## config.mk

```make
export PLATFORM = ihp-sg13g2
export DESIGN_NAME = score_bcd_converter_flat
export DESIGN_NICKNAME = d
export VERILOG_FILES = /design/src/rtl/score_bcd_converter_if.sv /design/src/rtl/score_bcd_converter.sv /design/src/flat_wrapper.sv
export SDC_FILE = /design/constraint.sdc
export NUM_CORES = 1
export LEC_CHECK = 0
export BUFFER_PORTS_ARGS = -buffer_cell sg13g2_buf_2
export CAP_MARGIN = 0
export CORE_MARGIN = 22
export CORE_UTILIZATION = 60
export CTS_BUF_LIST = sg13g2_buf_8
export DETAILED_ROUTE_END_ITERATION = 6
export PLACE_DENSITY = 0.89
export SLEW_MARGIN = 20
export SYNTH_ARGS = -nofsm -noshare
export SYNTH_HDL_FRONTEND = slang
export SYNTH_SLANG_ARGS = --single-unit
```

## constraint.sdc

```tcl
create_clock -name clk -period 1.7 [get_ports clk]
set_input_delay 0.17 -clock clk [delete_from_list [all_inputs] [get_ports clk]]
set_output_delay 0.17 -clock clk [all_outputs]
set_load 0.05 [all_outputs]
```

## src/rtl/score_bcd_converter_if.sv

```systemverilog
// score_bcd_converter_if: handshake/data bundle between the score producer and the
// binary-to-BCD converter.
//   score_in   : binary score, sampled by the converter only when it accepts a start
//   start      : conversion request, level-sampled every rising edge
//   busy       : conversion in progress
//   done       : one-cycle pulse, high the cycle digits_out updates
//   digits_out : packed BCD digits, digit 0 least significant
//   saturated  : last completed conversion was clamped to all nines
//   blank_mask : leading-zero mask (present only when SCORE_BCD_BLANK_EN is defined)
// master modport: score producer side. slave modport: converter side.
interface score_bcd_converter_if #(
  parameter int unsigned BIN_WIDTH = 26,
  parameter int unsigned DIGITS    = 6
) ();

  logic [BIN_WIDTH-1:0] score_in;
  logic                 start;
  logic                 busy;
  logic                 done;
  logic [4*DIGITS-1:0]  digits_out;
  logic                 saturated;
`ifdef SCORE_BCD_BLANK_EN
  logic [DIGITS-1:0]    blank_mask;

  modport master (
    output score_in, start,
    input  busy, done, digits_out, saturated, blank_mask
  );

  modport slave (
    input  score_in, start,
    output busy, done, digits_out, saturated, blank_mask
  );
`else
  modport master (
    output score_in, start,
    input  busy, done, digits_out, saturated
  );

  modport slave (
    input  score_in, start,
    output busy, done, digits_out, saturated
  );
`endif

endinterface

```

## src/rtl/score_bcd_converter.sv

```systemverilog
// score_bcd_converter: iterative double-dabble binary-to-BCD converter.
// A start in IDLE captures score_in; BIN_WIDTH shift-and-add-3 iterations later the
// result (or all nines if the snapshot exceeded SAT_VALUE) is registered onto
// digits_out together with a one-cycle done pulse. A start seen while busy is
// remembered and launches one more conversion right after the current one.
// Ports:
//   clk   : system clock
//   reset : asynchronous, active-low reset
//   bus   : score_bcd_converter_if.slave (score_in, start -> busy, done,
//           digits_out, saturated [, blank_mask])
// Optional feature: define SCORE_BCD_BLANK_EN to add the registered blank_mask output
// (bit i set when digit i and every higher digit are zero; bit 0 never set).
module score_bcd_converter #(
  parameter int unsigned BIN_WIDTH = 26,
  parameter int unsigned DIGITS    = 6,
  parameter int unsigned SAT_VALUE = 999999
) (
  input logic                  clk,
  input logic                  reset,
  score_bcd_converter_if.slave bus
);

  localparam int unsigned BcdW = 4 * DIGITS;
  localparam int unsigned CntW = $clog2(BIN_WIDTH + 1);
  localparam int unsigned CmpW = (BIN_WIDTH > 32) ? BIN_WIDTH : 32;
  localparam logic [CntW-1:0] LastIter = CntW'(BIN_WIDTH - 1);
  localparam logic [BcdW-1:0] AllNines = {DIGITS{4'h9}};

  typedef enum logic [0:0] {StIdle, StConvert} state_e;

  state_e               state_q;
  logic [BIN_WIDTH-1:0] bin_q;
  logic [BcdW-1:0]      bcd_q;
  logic [CntW-1:0]      cnt_q;
  logic                 sat_flag_q;
  logic                 pending_q;
  logic                 busy_q;
  logic                 done_q;
  logic                 saturated_q;
  logic [BcdW-1:0]      digits_q;

  logic [BcdW-1:0]      bcd_adj;
  logic [BcdW-1:0]      bcd_shift;
  logic [BIN_WIDTH-1:0] bin_shift;
  logic [BcdW-1:0]      digits_nxt;
  logic                 score_over;

  // One double-dabble iteration: correct each nibble, then shift {bcd, bin} left.
  // The bit leaving the top nibble is dropped; saturation covers those inputs.
  always_comb begin
    bcd_adj = bcd_q;
    for (int i = 0; i < int'(DIGITS); i++) begin
      if (bcd_q[4*i +: 4] >= 4'd5) begin
        bcd_adj[4*i +: 4] = bcd_q[4*i +: 4] + 4'd3;
      end
    end
    {bcd_shift, bin_shift} = {bcd_adj[BcdW-2:0], bin_q, 1'b0};
  end

  assign score_over = CmpW'(bus.score_in) > CmpW'(SAT_VALUE);
  assign digits_nxt = sat_flag_q ? AllNines : bcd_shift;

`ifdef SCORE_BCD_BLANK_EN
  logic [DIGITS-1:0] blank_nxt;
  logic [DIGITS-1:0] blank_q;
  logic              upper_zero;

  always_comb begin
    blank_nxt  = '0;
    upper_zero = 1'b1;
    for (int i = int'(DIGITS) - 1; i >= 1; i--) begin
      upper_zero   = upper_zero && (digits_nxt[4*i +: 4] == 4'd0);
      blank_nxt[i] = upper_zero;
    end
  end
`endif

  always_ff @(posedge clk or negedge reset) begin
    if (!reset) begin
      state_q     <= StIdle;
      bin_q       <= '0;
      bcd_q       <= '0;
      cnt_q       <= '0;
      sat_flag_q  <= 1'b0;
      pending_q   <= 1'b0;
      busy_q      <= 1'b0;
      done_q      <= 1'b0;
      saturated_q <= 1'b0;
      digits_q    <= '0;
`ifdef SCORE_BCD_BLANK_EN
      blank_q     <= {{(DIGITS-1){1'b1}}, 1'b0};
`endif
    end else begin
      done_q <= 1'b0;
      case (state_q)
        StIdle: begin
          // A request remembered during the previous conversion counts as a start
          // here; it is consumed by this launch.
          if (bus.start || pending_q) begin
            bin_q      <= bus.score_in;
            bcd_q      <= '0;
            cnt_q      <= '0;
            sat_flag_q <= score_over;
            pending_q  <= 1'b0;
            busy_q     <= 1'b1;
            state_q    <= StConvert;
          end
        end
        StConvert: begin
          if (bus.start) begin
            pending_q <= 1'b1;
          end
          bin_q <= bin_shift;
          bcd_q <= bcd_shift;
          cnt_q <= cnt_q + CntW'(1);
          if (cnt_q == LastIter) begin
            digits_q    <= digits_nxt;
            saturated_q <= sat_flag_q;
            done_q      <= 1'b1;
            busy_q      <= 1'b0;
            state_q     <= StIdle;
`ifdef SCORE_BCD_BLANK_EN
            blank_q     <= blank_nxt;
`endif
          end
        end
        default: state_q <= StIdle;
      endcase
    end
  end

  assign bus.busy       = busy_q;
  assign bus.done       = done_q;
  assign bus.digits_out = digits_q;
  assign bus.saturated  = saturated_q;
`ifdef SCORE_BCD_BLANK_EN
  assign bus.blank_mask = blank_q;
`endif

endmodule
```

## src/flat_wrapper.sv

```systemverilog
// flat-port wrapper written by rule: the top's interface ports become plain ports
module score_bcd_converter_flat 
#(
  parameter int unsigned BIN_WIDTH = 26,
  parameter int unsigned DIGITS    = 6,
  parameter int unsigned SAT_VALUE = 999999
)
  (clk, reset, bus_score_in, bus_start, bus_busy, bus_done, bus_digits_out, bus_saturated);
  score_bcd_converter_if #(.BIN_WIDTH(BIN_WIDTH), .DIGITS(DIGITS)) bus_i ();
  input logic clk;
  input logic reset;
  input wire logic [$bits(bus_i.score_in)-1:0] bus_score_in;
  input wire logic [$bits(bus_i.start)-1:0] bus_start;
  output wire logic [$bits(bus_i.busy)-1:0] bus_busy;
  output wire logic [$bits(bus_i.done)-1:0] bus_done;
  output wire logic [$bits(bus_i.digits_out)-1:0] bus_digits_out;
  output wire logic [$bits(bus_i.saturated)-1:0] bus_saturated;
  assign bus_i.score_in = bus_score_in;
  assign bus_i.start = bus_start;
  assign bus_busy = bus_i.busy;
  assign bus_done = bus_i.done;
  assign bus_digits_out = bus_i.digits_out;
  assign bus_saturated = bus_i.saturated;
  score_bcd_converter #(.BIN_WIDTH(BIN_WIDTH), .DIGITS(DIGITS), .SAT_VALUE(SAT_VALUE)) u_core (.clk(clk), .reset(reset), .bus(bus_i));
endmodule
```

* Word-level counts from Yosys, hierarchy flattened
Index checks and enable logic that the tools add are counted.
Storage, ports and cells: bits in registers 85, input port bits 29
Cells by class: add/subtract/negate cells 7, magnitude comparators 7, eq/ne operators 4, muxes and demuxes 24, bitwise gates (word level) 1, reductions and logical operators 5
Operators by type and width (number):
- case mux 26 bit (2 select lines) | 1
- two-way mux 24 bit | 2
- case mux 24 bit (2 select lines) | 1
- greater-than comparator 26 x 20 -> 1 bit (second input constant) | 1
- two-way mux 26 bit | 1
- >= comparator 4 x 3 -> 1 bit (second input constant) | 6
- adder 4 x 2 -> 4 bit (second input constant) | 5
- two-way mux 4 bit | 5
- case mux 5 bit (2 select lines) | 1
- two-way mux 1 bit | 8
- AND reduction 2 bit | 4
- case mux 1 bit (2 select lines) | 3
- adder 5 x 1 -> 5 bit (second input constant) | 1
- == test 5 bit (second input constant) | 1
- two-way mux 5 bit | 1
- inequality test 2 bit (second input constant) | 2
- adder 3 x 2 -> 3 bit (second input constant) | 1
- two-way mux 3 bit | 1
- inequality test 2 x 1 -> 1 bit (second input constant) | 1
- logical OR 1 bit | 1
- NOT 1 bit | 1

* Longest topological paths before layout
Gate-level depths: netlist of the first run.
depth in word-level cells 3, gate-level depth with buffers 7, depth with buffers taken out 5

* Worst setup path before layout of the first run
No wires, ideal clock.
path type reg-to-reg, start point register u_core.state_q, end point register u_core.digits_q[8] (netlist: u_core.bus.digits_out[8]), arrival 0.815 ns, data required time 1.577 ns, path slack 0.761 ns, stages on the path, launching flop included 8, buffers on the path 3, clock period less this slack 0.939 ns, cells stage by stage dfrbpq_1 -> buf_8 -> nand4_1 -> or3_1 -> buf_4 -> buf_4 -> nor3_1 -> a21oi_1
Between the ends: cells in the longest elaborated chain, start to end 1
Ends and longest elaborated chain:
- start: declaration | RTL line score_bcd_converter.sv:31 | state_e state_q;
- start signal: assignment | RTL line score_bcd_converter.sv:80 | state_q <= StIdle;
- start signal: assignment | RTL line score_bcd_converter.sv:106 | state_q <= StConvert;
- start signal: assignment | RTL line score_bcd_converter.sv:121 | state_q <= StIdle;
- AND reduction 2 bit (no source line)
- end signal: assignment | RTL line score_bcd_converter.sv:117 | digits_q <= digits_nxt;
- end: declaration | RTL line score_bcd_converter.sv:40 | logic [BcdW-1:0] digits_q;
No other way between the ends. A chain may end at the register's enable or synchronous reset.

* Worst setup path in the final report of the first run
start point register u_core.cnt_q[0], end point register u_core.digits_q[20] (netlist: u_core.bus.digits_out[20])
Between the ends: cells in the longest elaborated chain, start to end 2
Ends and longest elaborated chain:
- start: declaration | RTL line score_bcd_converter.sv:34 | logic [CntW-1:0] cnt_q;
- start signal: assignment | RTL line score_bcd_converter.sv:115 | cnt_q <= cnt_q + CntW'(1);
- == test 5 bit | RTL line score_bcd_converter.sv:116 | if (cnt_q == LastIter) begin
- AND reduction 2 bit (no source line)
No other way between the ends.

==> flow_metrics.py, run 1 <==
metrics = {
    "synth": {
        "synth_comb_area_leader": "simple AND/OR/NAND/NOR gates",
        "synth_common_cells": "dfrbpq_1, o21ai_1, mux2_1",
        "synth_flop_cell": "dfrbpq_1",
        "synth_cells": 404,
        "synth_xor_area_frac": 0.0136,
        "synth_mux_area_frac": 0.131,
        "synth_top_area_share": 0.556,
        "yosysUniqueCellTypes": 30,
        "synth.area.top_cells": "dfrbpq_1, mux2_1, o21ai_1, nand2_1, nand3_1",
        "syn_area_sq_um": 7490,
        "synth_seq_cells": 85,
        "avgSynthCellArea_sq_um": 18.5,
        "synth_compound_area_frac": 0.113,
        "synthSimpleGateAreaFrac": 0.138,
        "yosysTopAreaCell": "dfrbpq_1",
        "syn-num-nets": 433,
        "synth_seq_area_share": 0.556,
        "yosysWarnings": 1,
        "synth.most_common_cell": "dfrbpq_1",
    },
    "worst_setup_path": {
        "cp.arrival_ns": 1.34,
        "path_class": "register to register",
        "cp-start-kind": "register",
        "crit_chain": "nand4_1 -> or3_1 -> buf_1 -> buf_2 -> buf_1 -> a22oi_1",
        "critPathTopFamily": "buffers and inverters",
        "critPathBufInv": 3,
        "worstPathMaxFanout": 8,
        "cp_data_required_time_ns": 1.80,
        "end_kind": "register",
        "cp_common_cell": "buf_1",
        "cp_slowest_stage_delay_ns": 0.27,
        "critPathSlowestCell": "or3_1",
    },
    "global_routing": {
        "grt_use_metal4": 0.00172,
        "antenna_found_initial": 0,
        "busiest_layer": "Metal2",
        "grt_max_degree": 17,
        "grt_overflow": 0,
        "use_metal3": 0.112,
        "metal2_usage": 0.193,
        "grtUsageTotal": 0.0742,
        "first_global_vias": 3214,
        "grt_first_pass_wirelength_microns": 20300,
    },
    "status": {
        "violations": "max-fanout violations",
        "status": "finished with violations",
    },
    "route": {
        "drt_wl_total_microns": 12800,
        "wl_metal2_microns": 6810,
        "wl_metal4_microns": 399,
        "dr_wl_metal3_microns": 5550,
        "drtPass1Iterations": 4,
        "wl_per_cell_microns": 24.9,
        "drtIter0Drc": 168,
        "drc": 0,
        "drtAntennaViolNets": 0,
        "num_vias": 3189,
        "vias_per_cell": 6.22,
    },
    "floorplanning": {
        "taps": 0,
        "die_y_microns": 156,
        "ios": 56,
        "core_sq_um": 12200,
        "chipWidth_microns": 156,
        "dieArea_sq_um": 24200,
        "start_util": 0.613,
        "rows": 29,
    },
    "cts": {
        "cts_tree": "done",
        "cts_sinks": 85,
        "cts_resized": 0,
        "cts_root_buf": "buf_8",
        "clk_pin_slew_ns": 0.03,
        "htreeDepth": 4,
        "insertion_delay_ns": 0.23,
        "clk_path_buf_depth": 2,
        "hold_buffers": 0,
        "cts_buffers": 17,
        "cts_setup_buffers": 0,
    },
    "sta": {
        "fanout_violations": 1,
        "slew_violations": 0,
        "hold_viol": 0,
        "finalCritPeriodShare": 0.731,
        "min_period_ns": 1.24,
        "maxSlewHeadroom": 0.863,
        "fmax_ghz": 0.804,
        "setup_viol": 0,
        "skew_ns": 0.00889,
        "grt_setup_unrepaired": "no",
        "tightest_slew_ns": 0.344,
        "holdWs_ns": 0.132,
        "setup_tns_ns": 0,
    },
    "run": {
        "drv_cap": 0,
    },
    "placed_design": {
        "gp_congestion": 0.533,
        "dp_hpwl_microns": 9870,
        "port_buffers": 55,
    },
    "pwr": {
        "pwr_density_cell_nw_per_um2": 826,
        "leakage_nw": 277,
        "ir_drop_v": 0.00993,
    },
    "cells_and_area": {
        "final.fill_count": 556,
        "multi_input_area_sq_um": 2960,
        "register_area_sq_um": 4160,
        "final_nets": 533,
        "antennaDiodeCount": 0,
        "drive_above_1_share": 0.156,
        "area_growth_pct": 14.9,
    },
    "hold_path": {
        "hp-class": "input port to register",
    },
}
[power by group]
part	internal, mW	total [mW]	switching [mW]
Sequential	3.69	4.07	0.384
Clock	0.747	1.25	0.507
Combinational	0.766	1.78	1.01
[cell type report]
class                   instances  share of cell area
repair buffers                103              0.0996
clock buffers                  17              0.0466
flip-flops and latches         85               0.484
clock inverters                11             0.00696
inverters                      28              0.0192
multi-input cells             269               0.344
[kinds of logic (layout without fill, tap and decap cells)]
| group | count (synthesis) | in the layout |
|---|---|---|
| XOR/XNOR | 7 | 7 |
| multiplexers | 54 | 54 |
| buffers and inverters | 50 | 159 |
| flip-flops | 85 | 85 |
| AND/OR/NAND/NOR | 120 | 120 |
| AO/OA/AOI/OAI | 88 | 88 |
[sequential cells by signal, indices dropped and copies added (netlist names)]
name                   count
u_core.bcd_q              24
u_core.bin_q              26
u_core.bus.busy            1
u_core.bus.digits_out     24
u_core.bus.done            1
u_core.bus.saturated       1
u_core.cnt_q               5
u_core.pending_q           1
u_core.sat_flag_q          1
u_core.state_q             1
[path summary, 6_finish.rpt]
| path | slack (ns) | depth (start not counted) | from | endpoint |
|---|---|---|---|---|
| max in group asynchronous | 0.97 | 4 | reset | u_core.bus.digits_out[8] |
| min | 0.13 | 3 | bus_score_in[0] | u_core.bin_q[0] |
| max | 0.46 | 6 | u_core.cnt_q[0] | u_core.bus.digits_out[20] |
| max reg2reg | 0.46 | 6 | u_core.cnt_q[0] | u_core.bus.digits_out[20] |
| min reg2reg | 0.28 | 2 | u_core.bus.digits_out[21] | u_core.bus.digits_out[21] |
| min in group asynchronous | 0.28 | 2 | reset | u_core.bin_q[20] |
[per-layer routing]
layer   vias up  part of all wire
Metal1     1680                 -
Metal2     1444              0.53
Metal3       65              0.44
Metal4        0             0.031
Metal5        -                 0
[worst min-delay path, stage by stage]
cell and delay, ns:
buf_2 0.06, o21ai_1 0.04, a21oi_1 0.05
[metrics by stage]
stage	utilization	instance area [sq um]	total power, mW	setup slack (ns)	std cells
after floorplan	-	7490	5.35	0.761	404
after global placement	0.667	8140	5.78	0.494	485
after detailed placement	0.667	8140	5.87	0.460	485
after CTS	0.705	8600	7.14	0.444	513
after global routing	0.705	8600	7.44	0.376	513
final	0.705	8600	7.11	0.457	513
[cell usage in the layout (no fill, tap or decap), types with 10 or more instances in the layout]
cell type | Yosys | layout
a22oi_1 | 14 | 14
a21oi_1 | 10 | 10
o21ai_1 | 59 | 59
buf_1 | 12 | 43
nand2_1 | 38 | 38
inv_1 | 27 | 38
nand3_1 | 17 | 17
buf_2 | 7 | 60
dfrbpq_1 | 85 | 85
nor2_1 | 19 | 19
buf_8 | 1 | 17
mux2_1 | 54 | 54
Power figures use the tool's default switching activity.
==> run 2, diff against run 1 <==
--- a/config.mk
+++ b/config.mk
@@ -8,10 +8,10 @@
 export BUFFER_PORTS_ARGS = -buffer_cell sg13g2_buf_2
 export CAP_MARGIN = 0
 export CORE_MARGIN = 22
-export CORE_UTILIZATION = 60
+export CORE_UTILIZATION = 53
 export CTS_BUF_LIST = sg13g2_buf_8
 export DETAILED_ROUTE_END_ITERATION = 6
-export PLACE_DENSITY = 0.89
+export PLACE_DENSITY = 0.83
 export SLEW_MARGIN = 20
 export SYNTH_ARGS = -nofsm -noshare
 export SYNTH_HDL_FRONTEND = slang
==> constraint.sdc (replaced) <==
create_clock -name clk -period 1.1 [get_ports clk]
set_input_delay 0.11 -clock clk [delete_from_list [all_inputs] [get_ports clk]]
set_output_delay 0.11 -clock clk [all_outputs]
set_load 0.05 [all_outputs]
==> flow_metrics.py, run 2 (synthesis results as in run 1) <==
metrics = {
    "cts": {
        "cts_root_buf": "buf_8",
        "clk_path_buf_depth": 2,
        "hold_buffers": 0,
        "cts_tree": "done",
        "htreeDepth": 4,
        "cts_buffers": 17,
        "cts_sinks": 85,
        "clk_pin_slew_ns": 0.03,
        "insertion_delay_ns": 0.23,
    },
    "worst_setup_path": {
        "worstPathMaxFanout": 8,
        "end_kind": "register",
        "cp_slowest_stage_delay_ns": 0.24,
        "path_class": "register to register",
        "cp_data_required_time_ns": 1.20,
        "startpoint": "u_core.cnt_q[3]",
        "r2r_start": "u_core.cnt_q[3]",
        "critPathBufInv": 1,
        "cp-start-kind": "register",
        "critPathSlowestCell": "nor4_1",
        "cp.arrival_ns": 1.17,
        "critPathTopFamily": "simple AND/OR/NAND/NOR gates",
        "crit_chain": "nand4_1 -> or3_1 -> buf_2 -> nor4_1 -> a21oi_1",
    },
    "route": {
        "num_vias": 3190,
        "drtIter0Drc": 152,
        "wl_per_cell_microns": 25.5,
        "drc": 0,
        "drtAntennaViolNets": 0,
        "drt_wl_total_microns": 13300,
        "drtPass1Iterations": 4,
        "vias_per_cell": 6.12,
        "dr_wl_metal3_microns": 5720,
        "wl_metal2_microns": 7260,
        "wl_metal4_microns": 291,
    },
    "sta": {
        "skew_ns": 0.00339,
        "fmax_ghz": 0.932,
        "setup_viol": 0,
        "fin_ws_ns": 0.0268,
        "holdWs_ns": 0.0970,
        "fanout_violations": 1,
        "grt_setup_unrepaired": "yes",
        "maxSlewHeadroom": 0.906,
        "finalCritPeriodShare": 0.976,
        "hold_viol": 0,
        "min_period_ns": 1.07,
        "tightest_slew_ns": 0.235,
        "slew_violations": 0,
    },
    "pwr": {
        "pwr_density_cell_nw_per_um2": 1260,
        "ir_drop_v": 0.0275,
        "power_mw": 11.1,
        "leakage_nw": 372,
    },
    "cells_and_area": {
        "fin_util": 0.634,
        "largest_reg_flops": 26,
        "final_area_sq_um": 8810,
        "register_area_sq_um": 4170,
        "final_nets": 541,
        "layout_commonest_cell": "dfrbpq_1",
        "mostFrequentLayoutCells": "dfrbpq_1, buf_2, o21ai_1",
        "top_register": "u_core.bin_q",
        "drive_above_1_share": 0.202,
        "multi_input_area_sq_um": 2960,
        "antennaDiodeCount": 0,
        "area_growth_pct": 17.6,
        "final.fill_count": 704,
    },
    "floorplanning": {
        "dieArea_sq_um": 26500,
        "start_util": 0.539,
        "core_sq_um": 13900,
        "ios": 56,
        "rows": 31,
        "chipWidth_microns": 163,
        "taps": 0,
        "die_y_microns": 163,
    },
    "global_routing": {
        "grtUsageTotal": 0.0695,
        "grt_first_pass_wirelength_microns": 20800,
        "antenna_found_initial": 0,
        "first_global_vias": 3310,
        "grt_overflow": 0,
        "grt_max_degree": 17,
    },
    "placed_design": {
        "port_buffers": 55,
        "gp_congestion": 0.526,
        "pre_cts_ws_ns": 0.0721,
        "place_area_sq_um": 8310,
        "dp_hpwl_microns": 10100,
    },
    "status": {
        "violations": "max-fanout violations",
        "status": "finished with violations",
    },
    "hold_path": {
        "hp-start": "bus_score_in[0]",
        "hp-class": "input port to register",
    },
    "run": {
        "drv_cap": 0,
    },
}
[run 2: worst paths after layout]
| check | slack, ns | end | depth (start not counted) |
|---|---|---|---|
| worst max-delay path | 0.03 | u_core.bus.digits_out[11] | 5 |
| worst min-delay path | 0.1 | u_core.bin_q[0] | 3 |
| worst max register to register | 0.03 | u_core.bus.digits_out[11] | 5 |
| worst min register to register | 0.28 | u_core.bus.digits_out[5] | 2 |
| max in group asynchronous | 0.66 | u_core.bcd_q[17] | 3 |
| min in group asynchronous | 0.13 | u_core.bin_q[15] | 1 |
[run 2: layer usage]
layer / track usage / share of wire / up-vias
Metal5: 0 / 0 / -
Metal4: 0 / 0.022 / 0
Metal3: 0.109 / 0.43 / 55
Metal2: 0.177 / 0.55 / 1443
Metal1: - / - / 1692
[run 2: worst min-delay path, cell delays in order]
cell and delay [ns]:
buf_2 0.06, o21ai_1 0.04, a21oi_1 0.06
[run 2: timing repair]
action                                 CTS  global route
setup endpoints to repair                0            10
gates resized for setup                  0             4
endpoints found under the hold margin    0             0
setup buffers                            0             3
[run 2: final cells by class]
cell class                 instances  share of cell area
clock buffer                      17              0.0455
timing repair buffer             111               0.120
multi-input combinational        269               0.336
inverter                          28              0.0188
sequential                        85               0.473
clock inverter                    11             0.00680
[run 2: where the power goes]
group / total, mW / switching, mW / internal, mW
logic: 2.86 / 1.62 / 1.24
clock network: 1.94 / 0.788 / 1.15
registers: 6.31 / 0.598 / 5.71
[run 2: stage by stage]
step	cells	TNS [ns]
global route	521	-0.0699
floorplan	404	0
CTS	518	0
finish	521	0
detailed placement	490	0
global placement	490	0
==> run 3, diff against run 2 <==
--- a/config.mk
+++ b/config.mk
@@ -7,11 +7,12 @@
 export LEC_CHECK = 0
 export BUFFER_PORTS_ARGS = -buffer_cell sg13g2_buf_2
 export CAP_MARGIN = 0
-export CORE_MARGIN = 22
+export CORE_ASPECT_RATIO = 0.9
 export CORE_UTILIZATION = 53
 export CTS_BUF_LIST = sg13g2_buf_8
 export DETAILED_ROUTE_END_ITERATION = 6
 export PLACE_DENSITY = 0.83
+export RECOVER_POWER = 50
 export SLEW_MARGIN = 20
 export SYNTH_ARGS = -nofsm -noshare
 export SYNTH_HDL_FRONTEND = slang
==> flow_metrics.py, run 3 (synthesis results as in run 1) <==
metrics = {
    "placed_design": {
        "gp_congestion": 0.489,
        "port_buffers": 55,
        "place_area_sq_um": 8350,
        "dp.cells": 497,
        "dp_hpwl_microns": 9950,
        "pre_cts_ws_ns": 0.00495,
    },
    "floorplanning": {
        "rows": 29,
        "die_y_microns": 148,
        "taps": 0,
        "chipWidth_microns": 160,
        "start_util": 0.547,
        "core_sq_um": 13700,
        "dieArea_sq_um": 23700,
        "ios": 56,
    },
    "cts": {
        "clk_pin_slew_ns": 0.03,
        "clk_path_buf_depth": 2,
        "cts_sinks": 85,
        "cts_root_buf": "buf_8",
        "cts_tree": "done",
        "insertion_delay_ns": 0.23,
        "cts_buffers": 17,
        "htreeDepth": 4,
    },
    "pwr": {
        "pwr-share-clk": 0.176,
        "power_mw": 11.1,
        "p_switching_mw": 2.97,
        "pwr_density_cell_nw_per_um2": 1250,
        "power_frac_seq": 0.568,
        "ir_drop_v": 0.0172,
        "switching_share": 0.269,
        "leakage_nw": 362,
        "p_int_mw": 8.09,
        "comb_power_share": 0.255,
    },
    "worst_setup_path": {
        "path_class": "register to register",
        "r2r-end": "u_core.bus.digits_out[19]",
        "cp.arrival_ns": 1.13,
        "worstPathMaxFanout": 8,
        "cp-start-kind": "register",
        "r2r_start": "u_core.cnt_q[4]",
        "cp_data_required_time_ns": 1.19,
        "end_kind": "register",
        "r2r_slack_ns": 0.07,
        "reg2regPathDepth": 6,
    },
    "sta": {
        "hold_viol": 0,
        "setup_viol": 0,
        "grt_setup_unrepaired": "no",
        "fmax_ghz": 0.967,
        "maxSlewHeadroom": 0.902,
        "min_period_ns": 1.03,
        "holdWs_ns": 0.0809,
        "fin_ws_ns": 0.0655,
        "setup_tns_ns": 0,
        "tightest_slew_ns": 0.245,
        "fanout_violations": 1,
        "slew_violations": 0,
        "finalCritPeriodShare": 0.940,
        "skew_ns": 0.00490,
    },
    "route": {
        "drt_wl_total_microns": 13100,
        "drc": 0,
        "drtPass1Iterations": 4,
        "drtIter0Drc": 172,
        "vias_per_cell": 6.16,
        "wl_per_cell_microns": 24.8,
        "drtAntennaViolNets": 0,
        "num_vias": 3253,
    },
    "hold_path": {
        "hp-class": "input port to register",
        "hp-start": "bus_score_in[0]",
        "whs_path_depth": 3,
        "hold_path_end": "u_core.bin_q[0]",
    },
    "global_routing": {
        "grt_first_pass_wirelength_microns": 21000,
        "antenna_found_initial": 0,
        "grt_max_degree": 17,
        "first_global_vias": 3364,
        "grt_overflow": 0,
        "grtUsageTotal": 0.0773,
    },
    "cells_and_area": {
        "final_nets": 548,
        "antennaDiodeCount": 0,
        "top_register": "u_core.bin_q",
        "mostFrequentLayoutCells": "dfrbpq_1, o21ai_1, buf_1",
        "stdcell_count": 528,
        "final.fill_count": 660,
        "final_area_sq_um": 8820,
        "register_area_sq_um": 4170,
        "layout_commonest_cell": "dfrbpq_1",
        "largest_reg_flops": 26,
        "multi_input_area_sq_um": 2960,
        "area_growth_pct": 17.8,
        "drive_above_1_share": 0.155,
        "fin_util": 0.645,
    },
    "run": {
        "drv_cap": 0,
    },
    "status": {
        "status": "finished with violations",
        "violations": "max-fanout violations",
    },
}
## run 3: worst max-delay path by stage
stage,startpoint,endpoint,slack (ns)
after floorplan,u_core.state_q,u_core.bus.digits_out[8],0.16
after global routing,u_core.cnt_q[4],u_core.bus.digits_out[22],0.002
after detailed placement,u_core.cnt_q[3],u_core.bus.digits_out[19],0.005
after CTS,u_core.cnt_q[3],u_core.bus.digits_out[22],0.03
after global placement,u_core.cnt_q[4],u_core.bus.digits_out[13],0.07
final,u_core.cnt_q[4],u_core.bus.digits_out[19],0.07
## run 3: layer usage
metal	up-vias	GRT usage	wire length, microns
Metal5	-	0	0
Metal4	0	0.000195	525
Metal3	76	0.117	5560
Metal2	1466	0.204	7010
Metal1	1711	-	-
## run 3: critical path, cell delays in order (launching register included)
cell and delay, ns:
dfrbpq_2 0.19, nand4_1 0.11, or3_1 0.20, buf_4 0.12, buf_1 0.11, nor2_1 0.09, a22oi_1 0.07
## run 3: timing repair
| item | 4_1_cts | 5_1_grt |
|---|---|---|
| pin swaps | 1 | 1 |
| setup buffers | 2 | 2 |
| resized for setup | 0 | 7 |
| endpoints found under the setup margin | 1 | 26 |
| hold buffers | 0 | 0 |
## run 3: power groups by stage
stage | Combinational, mW | Sequential [mW] | Clock [mW]
6_report | 2.82 | 6.28 | 1.95
5_1_grt | 3.10 | 6.39 | 2.10
4_1_cts | 2.86 | 6.28 | 1.99
3_5_place_dp | 2.84 | 6.31 | 0
3_3_place_gp | 2.74 | 6.27 | 0
2_1_floorplan | 1.68 | 6.59 | 0
## run 3: layout make-up
type                            instances  area share
Sequential cell                        85       0.472
Clock buffer                           17      0.0454
Inverter                               28      0.0187
Multi-Input combinational cell        269       0.335
Clock inverter                         11     0.00679
Timing Repair Buffer                  118       0.122
